==> config.mk <==
export PLATFORM = ihp-sg13g2
export DESIGN_NAME = sdr_app_txn_monitor
export DESIGN_NICKNAME = d
export VERILOG_FILES = /design/src/rtl/sdr_mon_pkg.sv /design/src/rtl/sdr_mon_fifo.sv /design/src/rtl/sdr_app_txn_monitor.sv
export SDC_FILE = /design/constraint.sdc
export NUM_CORES = 1
export LEC_CHECK = 0
export ABC_AREA = 1
export BUFFER_PORTS_ARGS = -buffer_cell sg13g2_buf_2
export CAP_MARGIN = 10
export CORE_MARGIN = 25
export CORE_UTILIZATION = 55
export DETAILED_ROUTE_END_ITERATION = 6
export PLACE_DENSITY = 0.87
export SLEW_MARGIN = 40
export SYNTH_ARGS = -nofsm -noshare
export SYNTH_HDL_FRONTEND = slang
export SYNTH_SLANG_ARGS = --single-unit
export TNS_END_PERCENT = 100
==> constraint.sdc <==
create_clock -name sdram_clk -period 3.5 [get_ports sdram_clk]
set_input_delay 0.175 -clock sdram_clk [delete_from_list [all_inputs] [get_ports sdram_clk]]
set_output_delay 0.175 -clock sdram_clk [all_outputs]
set_load 0.05 [all_outputs]
==> src/rtl/sdr_mon_pkg.sv <==
`default_nettype none
// ----------------------------------------------------------------------------
// sdr_mon_pkg : record/state types for sdr_app_txn_monitor (SDR_MON_DATA_CRC_EN)
// Rev 1.0
// ----------------------------------------------------------------------------
package sdr_mon_pkg;

  localparam int SDR_MON_AW = 26;
  localparam int SDR_MON_DW = 32;
  localparam int SDR_MON_BL = 9;

  localparam int ERR_ZERO_LEN  = 0;
  localparam int ERR_LAST_MISS = 1;
  localparam int ERR_TIMEOUT   = 2;
  localparam int ERR_OVERLAP   = 3;

  typedef enum logic [1:0] {
    IDLE = 2'd0,
    WR   = 2'd1,
    RD   = 2'd2
  } state_e;

  typedef struct packed {
    logic                  wr_n;
    logic [SDR_MON_AW-1:0] addr;
    logic [SDR_MON_BL-1:0] len;
    logic [SDR_MON_BL-1:0] beats;
    logic [3:0]            err;
`ifdef SDR_MON_DATA_CRC_EN
    logic [31:0]           crc;
`endif
  } txn_rec_t;

`ifdef SDR_MON_DATA_CRC_EN
  localparam logic [31:0] CRC_POLY = 32'h04C11DB7;
  localparam logic [31:0] CRC_INIT = 32'hFFFFFFFF;

  // MSB-first, non-reflected CRC-32 over one 32-bit word.
  function automatic logic [31:0] crc32_next(input logic [31:0] crc,
                                             input logic [31:0] data);
    logic [31:0] c;
    logic        fb;
    c = crc;
    for (int i = 31; i >= 0; i--) begin
      fb = c[31] ^ data[i];
      c  = {c[30:0], 1'b0};
      if (fb) c = c ^ CRC_POLY;
    end
    return c;
  endfunction
`endif

endpackage : sdr_mon_pkg
`default_nettype wire

==> src/rtl/sdr_mon_fifo.sv <==
`default_nettype none
// ----------------------------------------------------------------------------
// sdr_mon_fifo : synchronous record FIFO, registered head, pop-then-push when full
// Rev 1.0
// ----------------------------------------------------------------------------
module sdr_mon_fifo
  import sdr_mon_pkg::*;
#(
  parameter int DEPTH = 4
) (
  input  logic     clk,
  input  logic     rst_n,
  input  logic     push,
  input  txn_rec_t push_rec,
  input  logic     pop,
  output logic     full,
  output logic     empty,
  output txn_rec_t head
);

  localparam int PW = $clog2(DEPTH);

  txn_rec_t       mem [DEPTH];
  logic [PW:0]    wr_ptr;
  logic [PW:0]    rd_ptr;
  logic           do_pop;
  logic           do_push;

  assign empty   = (wr_ptr == rd_ptr);
  assign full    = (wr_ptr[PW] != rd_ptr[PW]) && (wr_ptr[PW-1:0] == rd_ptr[PW-1:0]);
  assign do_pop  = pop && !empty;
  assign do_push = push && (!full || do_pop);

  always_ff @(posedge clk or negedge rst_n) begin
    if (!rst_n) begin
      wr_ptr <= '0;
      rd_ptr <= '0;
      for (int i = 0; i < DEPTH; i++) mem[i] <= '0;
    end else begin
      if (do_push) begin
        mem[wr_ptr[PW-1:0]] <= push_rec;
        wr_ptr              <= wr_ptr + 1'b1;
      end
      if (do_pop) rd_ptr <= rd_ptr + 1'b1;
    end
  end

  // Stale entries are masked so an empty FIFO presents an all-zero record.
  assign head = empty ? '0 : mem[rd_ptr[PW-1:0]];

endmodule : sdr_mon_fifo
`default_nettype wire

==> src/rtl/sdr_app_txn_monitor.sv <==
`default_nettype none
// ----------------------------------------------------------------------------
// sdr_app_txn_monitor : passive SDRAM app-side transaction recorder (SDR_MON_DATA_CRC_EN)
// Rev 1.0
// ----------------------------------------------------------------------------
module sdr_app_txn_monitor
  import sdr_mon_pkg::*;
#(
  parameter int APP_AW      = SDR_MON_AW,
  parameter int dw          = SDR_MON_DW,
  parameter int bl          = SDR_MON_BL,
  parameter int FIFO_DEPTH  = 4,
  parameter int TIMEOUT_CYC = 1024
) (
  input  logic              sdram_clk,
  input  logic              sdram_resetn,
  input  logic              mon_req,
  input  logic              mon_req_ack,
  input  logic [APP_AW-1:0] mon_req_addr,
  input  logic [bl-1:0]     mon_req_len,
  input  logic              mon_req_wr_n,
  input  logic              mon_wr_next,
  input  logic              mon_rd_valid,
  input  logic              mon_last_wr,
  input  logic              mon_last_rd,
  input  logic [dw-1:0]     mon_wr_data,
  input  logic [dw-1:0]     mon_rd_data,
  output logic              txn_valid,
  input  logic              txn_ready,
  output txn_rec_t          txn_rec,
  output logic              mon_busy,
  output logic [3:0]        err_sticky,
  output logic [7:0]        drop_cnt,
  input  logic              clr_err
);

  localparam int WD_W = $clog2(TIMEOUT_CYC);

  state_e             state;
  state_e             state_nx;
  logic               cur_wr_n;
  logic [APP_AW-1:0]  cur_addr;
  logic [bl-1:0]      cur_len;
  logic [bl-1:0]      beats;
  logic [WD_W-1:0]    wdog;
  logic               ovl;

  logic               accept;
  logic               open;
  logic               beat;
  logic               last;
  logic [bl-1:0]      beats_inc;
  logic               hit_len;
  logic               early;
  logic               timeout;
  logic               close;
  logic               zero_len;
  logic               overlap;
  logic               push;
  txn_rec_t           push_rec;
  logic               fifo_full;
  logic               fifo_empty;
  logic               drop;
  logic [3:0]         new_err;
  logic [7:0]         drop_base;

`ifdef SDR_MON_DATA_CRC_EN
  logic [31:0]        crc;
  logic [31:0]        crc_upd;
  assign crc_upd = crc32_next(crc, (state == WR) ? mon_wr_data : mon_rd_data);
`else
  logic               unused_data;
  assign unused_data = ^{mon_wr_data, mon_rd_data};
`endif

  always_ff @(posedge sdram_clk or negedge sdram_resetn) begin
    if (!sdram_resetn) state <= IDLE;
    else               state <= state_nx;
  end

  always_comb begin
    state_nx  = state;
    accept    = mon_req && mon_req_ack;
    open      = (state != IDLE);
    beat      = 1'b0;
    last      = 1'b0;
    beats_inc = beats + 1'b1;
    if (state == WR) begin
      beat = mon_wr_next;
      last = mon_last_wr;
    end else if (state == RD) begin
      beat = mon_rd_valid;
      last = mon_last_rd;
    end
    hit_len  = beat && (beats_inc == cur_len);
    early    = beat && last && !hit_len;
    timeout  = open && !beat && (wdog == WD_W'(TIMEOUT_CYC - 1));
    close    = open && (hit_len || early || timeout);
    zero_len = !open && accept && (mon_req_len == '0);
    overlap  = open && accept;
    push     = close || zero_len;

    push_rec = '0;
    if (zero_len) begin
      push_rec.wr_n              = mon_req_wr_n;
      push_rec.addr              = mon_req_addr;
      push_rec.err[ERR_ZERO_LEN] = 1'b1;
`ifdef SDR_MON_DATA_CRC_EN
      push_rec.crc               = CRC_INIT;
`endif
    end else begin
      push_rec.wr_n               = cur_wr_n;
      push_rec.addr               = cur_addr;
      push_rec.len                = cur_len;
      push_rec.beats              = beat ? beats_inc : beats;
      push_rec.err[ERR_LAST_MISS] = (hit_len && !last) || early;
      push_rec.err[ERR_TIMEOUT]   = timeout;
      push_rec.err[ERR_OVERLAP]   = ovl || overlap;
`ifdef SDR_MON_DATA_CRC_EN
      push_rec.crc                = beat ? crc_upd : crc;
`endif
    end

    case (state)
      IDLE:    if (accept && (mon_req_len != '0)) state_nx = mon_req_wr_n ? RD : WR;
      WR, RD:  if (close) state_nx = IDLE;
      default: state_nx = IDLE;
    endcase
  end

  always_ff @(posedge sdram_clk or negedge sdram_resetn) begin
    if (!sdram_resetn) begin
      cur_wr_n <= 1'b0;
      cur_addr <= '0;
      cur_len  <= '0;
      beats    <= '0;
      wdog     <= '0;
      ovl      <= 1'b0;
`ifdef SDR_MON_DATA_CRC_EN
      crc      <= CRC_INIT;
`endif
    end else if (!open) begin
      if (accept) begin
        cur_wr_n <= mon_req_wr_n;
        cur_addr <= mon_req_addr;
        cur_len  <= mon_req_len;
        beats    <= '0;
        wdog     <= '0;
        ovl      <= 1'b0;
`ifdef SDR_MON_DATA_CRC_EN
        crc      <= CRC_INIT;
`endif
      end
    end else begin
      if (beat) begin
        beats <= beats_inc;
        wdog  <= '0;
`ifdef SDR_MON_DATA_CRC_EN
        crc   <= crc_upd;
`endif
      end else begin
        wdog <= wdog + 1'b1;
      end
      if (overlap) ovl <= 1'b1;
    end
  end

  sdr_mon_fifo #(
    .DEPTH (FIFO_DEPTH)
  ) u_fifo (
    .clk      (sdram_clk),
    .rst_n    (sdram_resetn),
    .push     (push),
    .push_rec (push_rec),
    .pop      (txn_ready),
    .full     (fifo_full),
    .empty    (fifo_empty),
    .head     (txn_rec)
  );

  assign txn_valid = !fifo_empty;
  assign mon_busy  = open;

  // A push into a full FIFO survives only if the head leaves on the same edge.
  assign drop      = push && fifo_full && !(txn_valid && txn_ready);
  assign new_err   = (push ? push_rec.err : 4'b0) | {drop, 3'b000};
  assign drop_base = clr_err ? 8'd0 : drop_cnt;

  always_ff @(posedge sdram_clk or negedge sdram_resetn) begin
    if (!sdram_resetn) begin
      err_sticky <= 4'b0;
      drop_cnt   <= 8'd0;
    end else begin
      err_sticky <= (clr_err ? 4'b0 : err_sticky) | new_err;
      drop_cnt   <= (drop && (drop_base != 8'hFF)) ? drop_base + 8'd1 : drop_base;
    end
  end

endmodule : sdr_app_txn_monitor
`default_nettype wire

==> run_results.csv, run 1 <==
group,metric,value,unit
clock_network,numCtsBuffers,43,
min_path,hold_depth,3,
run_status,status,"completed",
setup_path,worst_r2r_path_depth,11,
min_path,hp-class,"primary input to flop",
power,cellPowerDensity,477,nW/um2
synth,syn_nets,1396,
cells_and_area,area_growth,13.5,%
clock_network,clkSinkCount,272,
die,rows,54,
synth,ys_types,30,
clock_network,cts_tree,"built",
synth,ys_warn_count,1,
grt,grt.total_usage,0.0916,
detailed_routing,drtIter0Drc,631,
sta,rsz0062_at_grt,"false",
setup_path,setup.worst_path.end_class,"flop",
detailed_routing,routedWlPerCell,30.5,um
synth,netlist_instances,1286,
clock_network,cts_max_level,3,
detailed_routing,drcViolationCount,0,
power,p_leak,1160,nW
setup_path,cp-start-kind,"flop",
sta,drv_slew,0,
synth,synth_most_common_cell,"dfrbpq_1",
detailed_routing,drt_pass1_iterations,5,
setup_path,arrival,3.01,ns
synth,syn_avg_cell_area,18.3,um2
die,die_area,66100,um2
cells_and_area,finalNetCount,1621,
setup_path,startpoint,"beats[0]",
sta,setup_viol,0,
grt,grt_pass1_wl,71800,um
die,die_w,257,um
setup_path,r2r_start,"beats[0]",
grt,antenna_found_initial,0,
sta,post-route-period-util,0.809,
placed_design,dp_hpwl,34100,um
detailed_routing,viasPerCell,6.59,
job,cap_violations,0,
placed_design,place_congestion,0.499,
setup_path,cp_max_fo,8,
synth,ys_ff_latch,272,
synth,yosysSeqAreaShare,0.565,
setup_path,worstSetupPathType,"flop to flop",
cells_and_area,n_antenna_cell,0,
clock_network,clk_pin_slew,0.03,ns
setup_path,crit_path_end,"u_fifo.mem[91]",
synth,synth_ff_type,"dfrbpq_1",
sta,fanout_violations,0,
placed_design,port_buffers,108,
grt,grt_max_degree,9,
die,placeableCoreArea,42100,um2
clock_network,cts_setup_buffers,0,
setup_path,r2r_end,"u_fifo.mem[91]",
setup_path,critPathRequiredTime,3.68,ns
power,vdd_ir_drop_max,8160,uV
die,num_tap_cells,0,
detailed_routing,vias,9977,
grt,grt.overflow.total,0,
clock_network,cts.repair.resized,0,
synth,ys_top_cells_by_count,"dfrbpq_1, mux2_1, o21ai_1",
sta,hold_violations,0,
synth,synth_area_leaders,"dfrbpq_1, mux2_1, o21ai_1",
sta,holdWs,0.0497,ns
grt,grt_pass1_vias,10400,
detailed_routing,ant_nets,0,
sta,fmax,0.353,GHz
synth,netlist_area,23600,um2
sta,relSlewSlack,0.761,
clock_network,postCtsHoldBufs,0,
die,dieHeight,257,um
sta,period_needed,2.83,ns
sta,tightest_slew,0.599,ns
clock_network,cts_root_buffer,"buf_8",
cells_and_area,layout-drive-gt1-share,0.123,
sta,setup_tns,0,ns
clock_network,clk_latency,0.31,ns
detailed_routing,wl,46200,um
synth,synth.largest_area_cell,"dfrbpq_1",
sta,skew,0.00856,ns
clock_network,cts_buffer_depth,3,
die,start_util,0.560,
synth,synth_top_area_share,0.565,
die,pin_count,173,
setup_path,rrSetupSlack,0.67,ns
==> metrics by stage <==
step | power [mW] | cell area [um2] | instances | utilization | worst slack (ns)
6_report | 12.8 | 26800 | 1515 | 0.635 | 0.667
5_1_grt | 13.3 | 26800 | 1515 | 0.635 | 0.382
4_1_cts | 12.8 | 26800 | 1515 | 0.635 | 0.672
3_5_place_dp | 9.98 | 24700 | 1466 | 0.587 | 0.707
3_3_place_gp | 9.83 | 24700 | 1466 | 0.587 | 0.796
2_1_floorplan | 8.75 | 23600 | 1286 | - | 1.60
==> critical path: stages (launching register included) <==
cell	delay [ns]
dfrbpq_1	0.28
nand3_1	0.26
nor3_2	0.16
nand4_1	0.24
xnor2_1	0.19
xnor2_1	0.13
nand2_2	0.11
nand3_1	0.16
nand4_1	0.54
buf_2	0.28
buf_2	0.19
mux2_1	0.17
==> routing by layer <==
metal	vias up	track usage	wire length [um]
Metal1	5012	-	-
Metal2	4690	0.237	25000
Metal3	271	0.138	19400
Metal4	4	0.00205	1750
Metal5	-	0	38
==> report_power, final <==
| group | switching [mW] | internal (mW) | total [mW] |
|---|---|---|---|
| clock | 0.914 | 1.84 | 2.76 |
| sequential | 0.387 | 5.75 | 6.14 |
| combinational | 2.63 | 1.24 | 3.87 |
==> logic make-up after synthesis <==
family | Yosys count | synth area share
AOI/OAI and AO/OA | 308 | 0.130
and+or+nand+nor | 331 | 0.111
muxes | 146 | 0.112
buffers and inverters | 213 | 0.0709
DFF | 272 | 0.565
xor gates and xnor gates | 16 | 0.00985
==> area by class of cell <==
type / instances / area, um2
inverters: 123 / 670
repair buffers: 270 / 2170
clock buffers: 49 / 2030
fillers: 1927 / 15400
multi-input cells: 801 / 8590
flip-flops and latches: 272 / 13300
==> flip-flops by register name (all words and copies together), names as in the netlist <==
signal and flops:
wdog 10, cur_wr_n 1, u_fifo.rd_ptr 3, cur_len 9, ovl 1, beats 9, u_fifo.wr_ptr 3, drop_cnt 8
err_sticky 4, state 2, u_fifo.mem 196, cur_addr 26
==> worst min-delay path by stage <==
stage | startpoint | to | slack, ns
finish | mon_req_len[6] | cur_len[6] | 0.05
global route | mon_req_len[7] | cur_len[7] | 0.02
CTS | mon_req_len[4] | cur_len[4] | 0.03
detailed placement | u_fifo.wr_ptr[2] | u_fifo.wr_ptr[2] | 0.28
global placement | u_fifo.wr_ptr[2] | u_fifo.wr_ptr[2] | 0.28
floorplan | clr_err | err_sticky[3] | 0.26
==> layout by cell type (no fill, tap or decap), drive strengths merged, types with 19 or more instances in the layout <==
cell and n:
buf 319, o21ai 139, nand3 19, a221oi 49
dfrbpq 272, nand2 140, mux2 146, nor2 139
inv 123, a21oi 115
Power figures use the tool's default switching activity.
==> run 2: changes to the inputs <==
Settings changed: ABC_AREA 1 to 0, CORE_UTILIZATION 55 to 52, PLACE_DENSITY 0.87 to 0.86.
Clock period 3.5 ns to 2.3 ns, I/O delays scaled along.
==> run 2 against run 1 <==
  * Power is 56% higher
  * Critical path type is now primary input to flop
  * Combinational power is 58% higher
  * Routed wire length is 7.2% lower
==> run_results.csv, run 2 <==
group,metric,value,unit
setup_path,cpPeakStageDelay,0.36,ns
placed_design,place_congestion,0.511,
setup_path,critPathRequiredTime,2.48,ns
cells_and_area,area_growth,15.2,%
die,die_w,264,um
sta,setup_tns,0,ns
die,num_tap_cells,0,
setup_path,r2r_start,"beats[5]",
setup_path,rrSetupSlack,0.19,ns
synth,netlist_instances,949,
setup_path,cp_max_fo,8,
power,p_leak,1350,nW
sta,drv_slew,0,
synth,ys_types,35,
placed_design,placed_cell_area,24800,um2
setup_path,cp-start-kind,"primary input",
power,cellPowerDensity,726,nW/um2
run_status,status,"completed",
setup_path,setup.worst_path.end_class,"flop",
setup_path,r2r_end,"u_fifo.mem[127]",
detailed_routing,wl,42800,um
setup_path,worst_r2r_path_depth,9,
clock_network,cts_tree,"built",
cells_and_area,reg_top3,"u_fifo.mem (196), cur_addr (26), wdog (10)",
die,rows,56,
sta,relSlewSlack,0.810,
synth,ys_warn_count,1,
synth,synth_area_leaders,"dfrbpq_1, mux2_1, mux4_1",
sta,skew,0.00714,ns
cells_and_area,finalNetCount,1298,
cells_and_area,final_area,27300,um2
synth,syn_nets,1059,
die,pin_count,173,
detailed_routing,dr_wl_metal3,18300,um
die,start_util,0.526,
detailed_routing,drcViolationCount,0,
die,dieHeight,264,um
detailed_routing,wl_metal2,23700,um
clock_network,cts_max_level,3,
synth,synth_most_common_cell,"dfrbpq_1",
grt,grt_max_degree,9,
synth,synth.largest_area_cell,"dfrbpq_1",
grt,use_metal4,0.00150,
synth,synth_top_area_share,0.561,
placed_design,dp_worst_setup_slack,0.122,ns
synth,syn_avg_cell_area,25.0,um2
synth,synth_ff_type,"dfrbpq_1",
die,die_area,69500,um2
cells_and_area,largest_reg_flops,196,
grt,antenna_found_initial,0,
synth,yosysSeqAreaShare,0.561,
placed_design,port_buffers,108,
sta,fmax,0.455,GHz
clock_network,cts_root_buffer,"buf_8",
clock_network,clk_pin_slew,0.03,ns
die,placeableCoreArea,45100,um2
clock_network,cts_buffer_depth,3,
grt,grt_pass1_vias,8940,
sta,hold_violations,0,
setup_path,arrival,2.38,ns
cells_and_area,layout-drive-gt1-share,0.149,
grt,grt.overflow.total,0,
synth,ys_top_cells_by_count,"dfrbpq_1, mux2_1, and2_1",
power,vdd_ir_drop_max,7630,uV
sta,setup_viol,0,
grt,grt_pass1_wl,65800,um
detailed_routing,wl_metal4,799,um
detailed_routing,ant_nets,0,
sta,tightest_slew,0.475,ns
detailed_routing,vias,8210,
clock_network,numCtsBuffers,43,
min_path,min_to,"cur_addr[20]",
min_path,hp-class,"primary input to flop",
sta,fin_ws,0.102,ns
sta,post-route-period-util,0.956,
cells_and_area,n_antenna_cell,0,
sta,fanout_violations,0,
setup_path,cpMaxStageDelayCell,"dlygate4sd3_1",
grt,grt_util_metal2,0.206,
setup_path,cp_cell_sequence,"dlygate4sd3_1 -> buf_2 -> nor4_1 -> nand3_1 -> or2_1 -> nand3b_1 -> a21o_1 -> nand4_1 -> buf_2 -> buf_1 -> mux2_1",
placed_design,dp_hpwl,31700,um
sta,holdWs,0.0200,ns
detailed_routing,viasPerCell,6.89,
sta,period_needed,2.20,ns
grt,use_metal3,0.123,
cells_and_area,final_cell_mix,"dfrbpq_1, mux2_1, buf_2",
detailed_routing,drt_pass1_iterations,4,
synth,netlist_area,23700,um2
cells_and_area,layout_commonest_cell,"dfrbpq_1",
cells_and_area,largest_register,"u_fifo.mem",
detailed_routing,drtIter0Drc,491,
grt,grt_busiest_layer,"Metal2",
setup_path,worstSetupPathType,"primary input to flop",
job,cap_violations,0,
grt,grt.total_usage,0.0806,
detailed_routing,routedWlPerCell,35.9,um
sta,rsz0062_at_grt,"false",
clock_network,clk_latency,0.30,ns
min_path,hold_depth,2,
clock_network,clkSinkCount,272,
synth,ys_ff_latch,272,
setup_path,crit_path_frequent_cell,"buf_2",
min_path,min_from,"mon_req_addr[20]",
-- run 2: routing by layer --
metal | part of all wire | vias up
Metal5 | 0.00063 | -
Metal2 | 0.55 | 3952
Metal1 | - | 4145
Metal3 | 0.43 | 110
Metal4 | 0.019 | 3
-- run 2: worst max-delay path: cells and delay by family --
kind | cells | cell delay (ns)
AND/OR/NAND/NOR | 5 | 1.05
multiplexers | 1 | 0.19
AO/OA/AOI/OAI | 1 | 0.16
buffers and inverters | 4 | 0.88
-- run 2: power breakdown --
group / internal, mW / switching [mW]
Sequential: 8.82 / 0.690
Clock: 2.80 / 1.40
Combinational: 3.00 / 3.13
Total: 14.6 / 5.22
-- run 2: area by class of cell --
class / count / area [um2]
Fill cell: 2016 / 17800
Inverter: 10 / 59.9
Sequential cell: 272 / 13300
Multi-Input combinational cell: 593 / 9470
Clock buffer: 49 / 2030
Timing Repair Buffer: 268 / 2460
-- run 2: through the flow --
step            util  instances  power (mW)
2_1_floorplan      -        949        14.1
3_5_place_dp   0.550       1110        15.7
6_report       0.606       1192        19.9
3_3_place_gp   0.550       1110        15.5
5_1_grt        0.606       1192        20.6
4_1_cts        0.603       1183        19.9
-- run 2: worst max-delay path by stage --
stage | start | endpoint | slack, ns | cells past startpoint
floorplan | wdog[0] | u_fifo.mem[53] | 0.55 | 14
global placement | beats[5] | u_fifo.mem[23] | 0.19 | 9
detailed placement | mon_req_len[6] | u_fifo.mem[25] | 0.12 | 10
CTS | mon_req_len[6] | u_fifo.mem[25] | 0.04 | 11
global route | mon_req_len[6] | u_fifo.mem[127] | 0.02 | 11
finish | mon_req_len[6] | u_fifo.mem[127] | 0.10 | 11
-- run 2: cells by family (layout without fill, tap and decap cells) --
logic type      after synthesis  count (layout)  synth area share
mux                         319             319             0.285
flops                       272             272             0.561
simple gates                194             194            0.0750
buf+inv                      84             327            0.0399
compound gates               52              52            0.0218
xor+xnor                     28              28            0.0171
-- run 2: what timing repair did --
item | CTS | global route
setup endpoints to repair | 0 | 28
resized for setup | 0 | 0
endpoints found under the hold margin | 24 | 6
setup buffers | 0 | 3
hold buffers | 24 | 6
==> run 3: changes to the inputs <==
Settings changed: CORE_ASPECT_RATIO set to 0.5.
==> run 3 against run 2 <==
  * Final cell count down 3.0%
  * Power up 1.9%
  * Hold slack better by 0.015 ns
  * Final area down 1.3%
  * Largest cell class unchanged
==> run_results.csv, run 3 (synthesis gave the netlist of run 2 again) <==
group,metric,value,unit
clock_network,cts_root_buffer,"buf_16",
die,pin_count,173,
detailed_routing,ant_nets,0,
detailed_routing,drtIter0Drc,430,
grt,grt_pass1_vias,8936,
setup_path,cp_max_fo,7,
clock_network,cts.repair.resized,0,
clock_network,numCtsBuffers,43,
clock_network,clkSinkCount,272,
die,num_tap_cells,0,
power,total_power,20.2,mW
detailed_routing,drcViolationCount,0,
sta,rsz0062_at_grt,"false",
grt,grt_max_degree,9,
min_path,hp-class,"primary input to flop",
die,die_area,70800,um2
detailed_routing,wl,43100,um
sta,drv_slew,0,
cells_and_area,final_cell_mix,"dfrbpq_1, mux2_1, buf_2",
detailed_routing,viasPerCell,7.13,
sta,relSlewSlack,0.822,
grt,grt.overflow.total,0,
placed_design,port_buffers,108,
detailed_routing,wl_metal4,1030,um
sta,setup_viol,0,
cells_and_area,layout_commonest_cell,"dfrbpq_1",
cells_and_area,finalNetCount,1262,
grt,grt_util_metal2,0.219,
setup_path,worstSetupPathType,"flop to flop",
sta,tightest_slew,0.446,ns
detailed_routing,vias,8248,
sta,period_needed,2.14,ns
placed_design,place_congestion,0.448,
power,p_leak,1330,nW
power,cellPowerDensity,749,nW/um2
clock_network,cts_setup_buffers,0,
cells_and_area,n_antenna_cell,0,
sta,skew,0.00614,ns
sta,fanout_violations,0,
die,start_util,0.534,
placed_design,placed_cell_area,24800,um2
cells_and_area,largest_register,"u_fifo.mem",
die,die_w,352,um
run_status,status,"completed",
grt,grt.total_usage,0.0783,
die,dieHeight,201,um
cells_and_area,largest_reg_flops,196,
clock_network,clk_pin_slew,0.02,ns
cells_and_area,area_growth,13.7,%
detailed_routing,routedWlPerCell,37.3,um
clock_network,cts_max_level,3,
grt,grt_busiest_layer,"Metal2",
sta,fmax,0.466,GHz
clock_network,cts_tree,"built",
placed_design,dp_hpwl,31200,um
grt,antenna_found_initial,0,
setup_path,critPathRequiredTime,2.44,ns
die,placeableCoreArea,44400,um2
sta,fin_ws,0.155,ns
placed_design,dp_worst_setup_slack,0.153,ns
grt,grt_pass1_wl,66000,um
grt,use_metal3,0.106,
cells_and_area,reg_top3,"u_fifo.mem (196), cur_addr (26), wdog (10)",
die,rows,39,
sta,setup_tns,0,ns
clock_network,cts_buffer_depth,3,
sta,hold_violations,0,
detailed_routing,wl_metal2,26100,um
setup_path,setup.worst_path.end_class,"flop",
cells_and_area,layout-drive-gt1-share,0.157,
clock_network,clk_latency,0.26,ns
sta,post-route-period-util,0.932,
job,cap_violations,0,
power,vdd_ir_drop_max,8780,uV
detailed_routing,drt_pass1_iterations,4,
setup_path,cp-start-kind,"flop",
setup_path,arrival,2.28,ns
cells_and_area,fill_cells,1929,
cells_and_area,final_area,27000,um2
clock_network,postCtsHoldBufs,0,
grt,use_metal4,0.00147,
detailed_routing,dr_wl_metal3,15900,um
[run 3: cell types whose count changed in the layout (fill, tap and decap cells not counted)]
| cell | delta |
|---|---|
| buf_4 | -3 |
| buf_2 | +6 |
| buf_1 | -9 |
| dlygate4sd3_1 | -30 |
| buf_8 | -9 |
| buf_16 | +9 |
[run 3: power breakdown]
part | internal, mW | switching [mW]
registers | 8.83 | 0.724
clock network | 3.10 | 1.43
logic | 2.98 | 3.17
[run 3: layout make-up]
class	instances	area (um2)	share of cell area
multi-input combinational	593	9470	0.351
inverter	10	59.9	0.00222
sequential	272	13300	0.494
timing repair buffer	232	1920	0.0710
clock buffer	49	2220	0.0823
[run 3: path summary, 6_finish.rpt]
| check | from | to | slack, ns | cells after the start |
|---|---|---|---|---|
| hold reg to reg | wdog[9] | wdog[9] | 0.29 | 1 |
| setup / recovery | wdog[2] | u_fifo.mem[83] | 0.16 | 9 |
| hold / removal | clr_err | drop_cnt[7] | 0.04 | 2 |
| min in group asynchronous | sdram_resetn | u_fifo.mem[147] | 0.35 | 2 |
| max in group asynchronous | sdram_resetn | u_fifo.mem[160] | 1.32 | 5 |
| setup reg to reg | wdog[2] | u_fifo.mem[83] | 0.16 | 9 |
[run 3: stage by stage]
step / cells / util / hold WS, ns
2_1_floorplan: 949 / - / 0.212
3_3_place_gp: 1107 / 0.558 / 0.273
3_5_place_dp: 1107 / 0.558 / 0.285
5_1_grt: 1156 / 0.608 / 0.0111
4_1_cts: 1156 / 0.608 / 0.00931
6_report: 1156 / 0.608 / 0.0351
[run 3: layer usage]
metal	share of wire	vias to the layer above
Metal1	-	4081
Metal3	0.37	162
Metal5	0.00049	-
Metal2	0.61	4001
Metal4	0.024	4
[run 3: critical path, cell delays in order, from the launching register on]
cell and delay [ns]:
dfrbpq_1 0.22, and4_1 0.26, and4_1 0.21, and3_1 0.24, nand3b_1 0.15, a21o_1 0.15
nand4_1 0.16, buf_1 0.24, buf_1 0.22, mux2_1 0.17
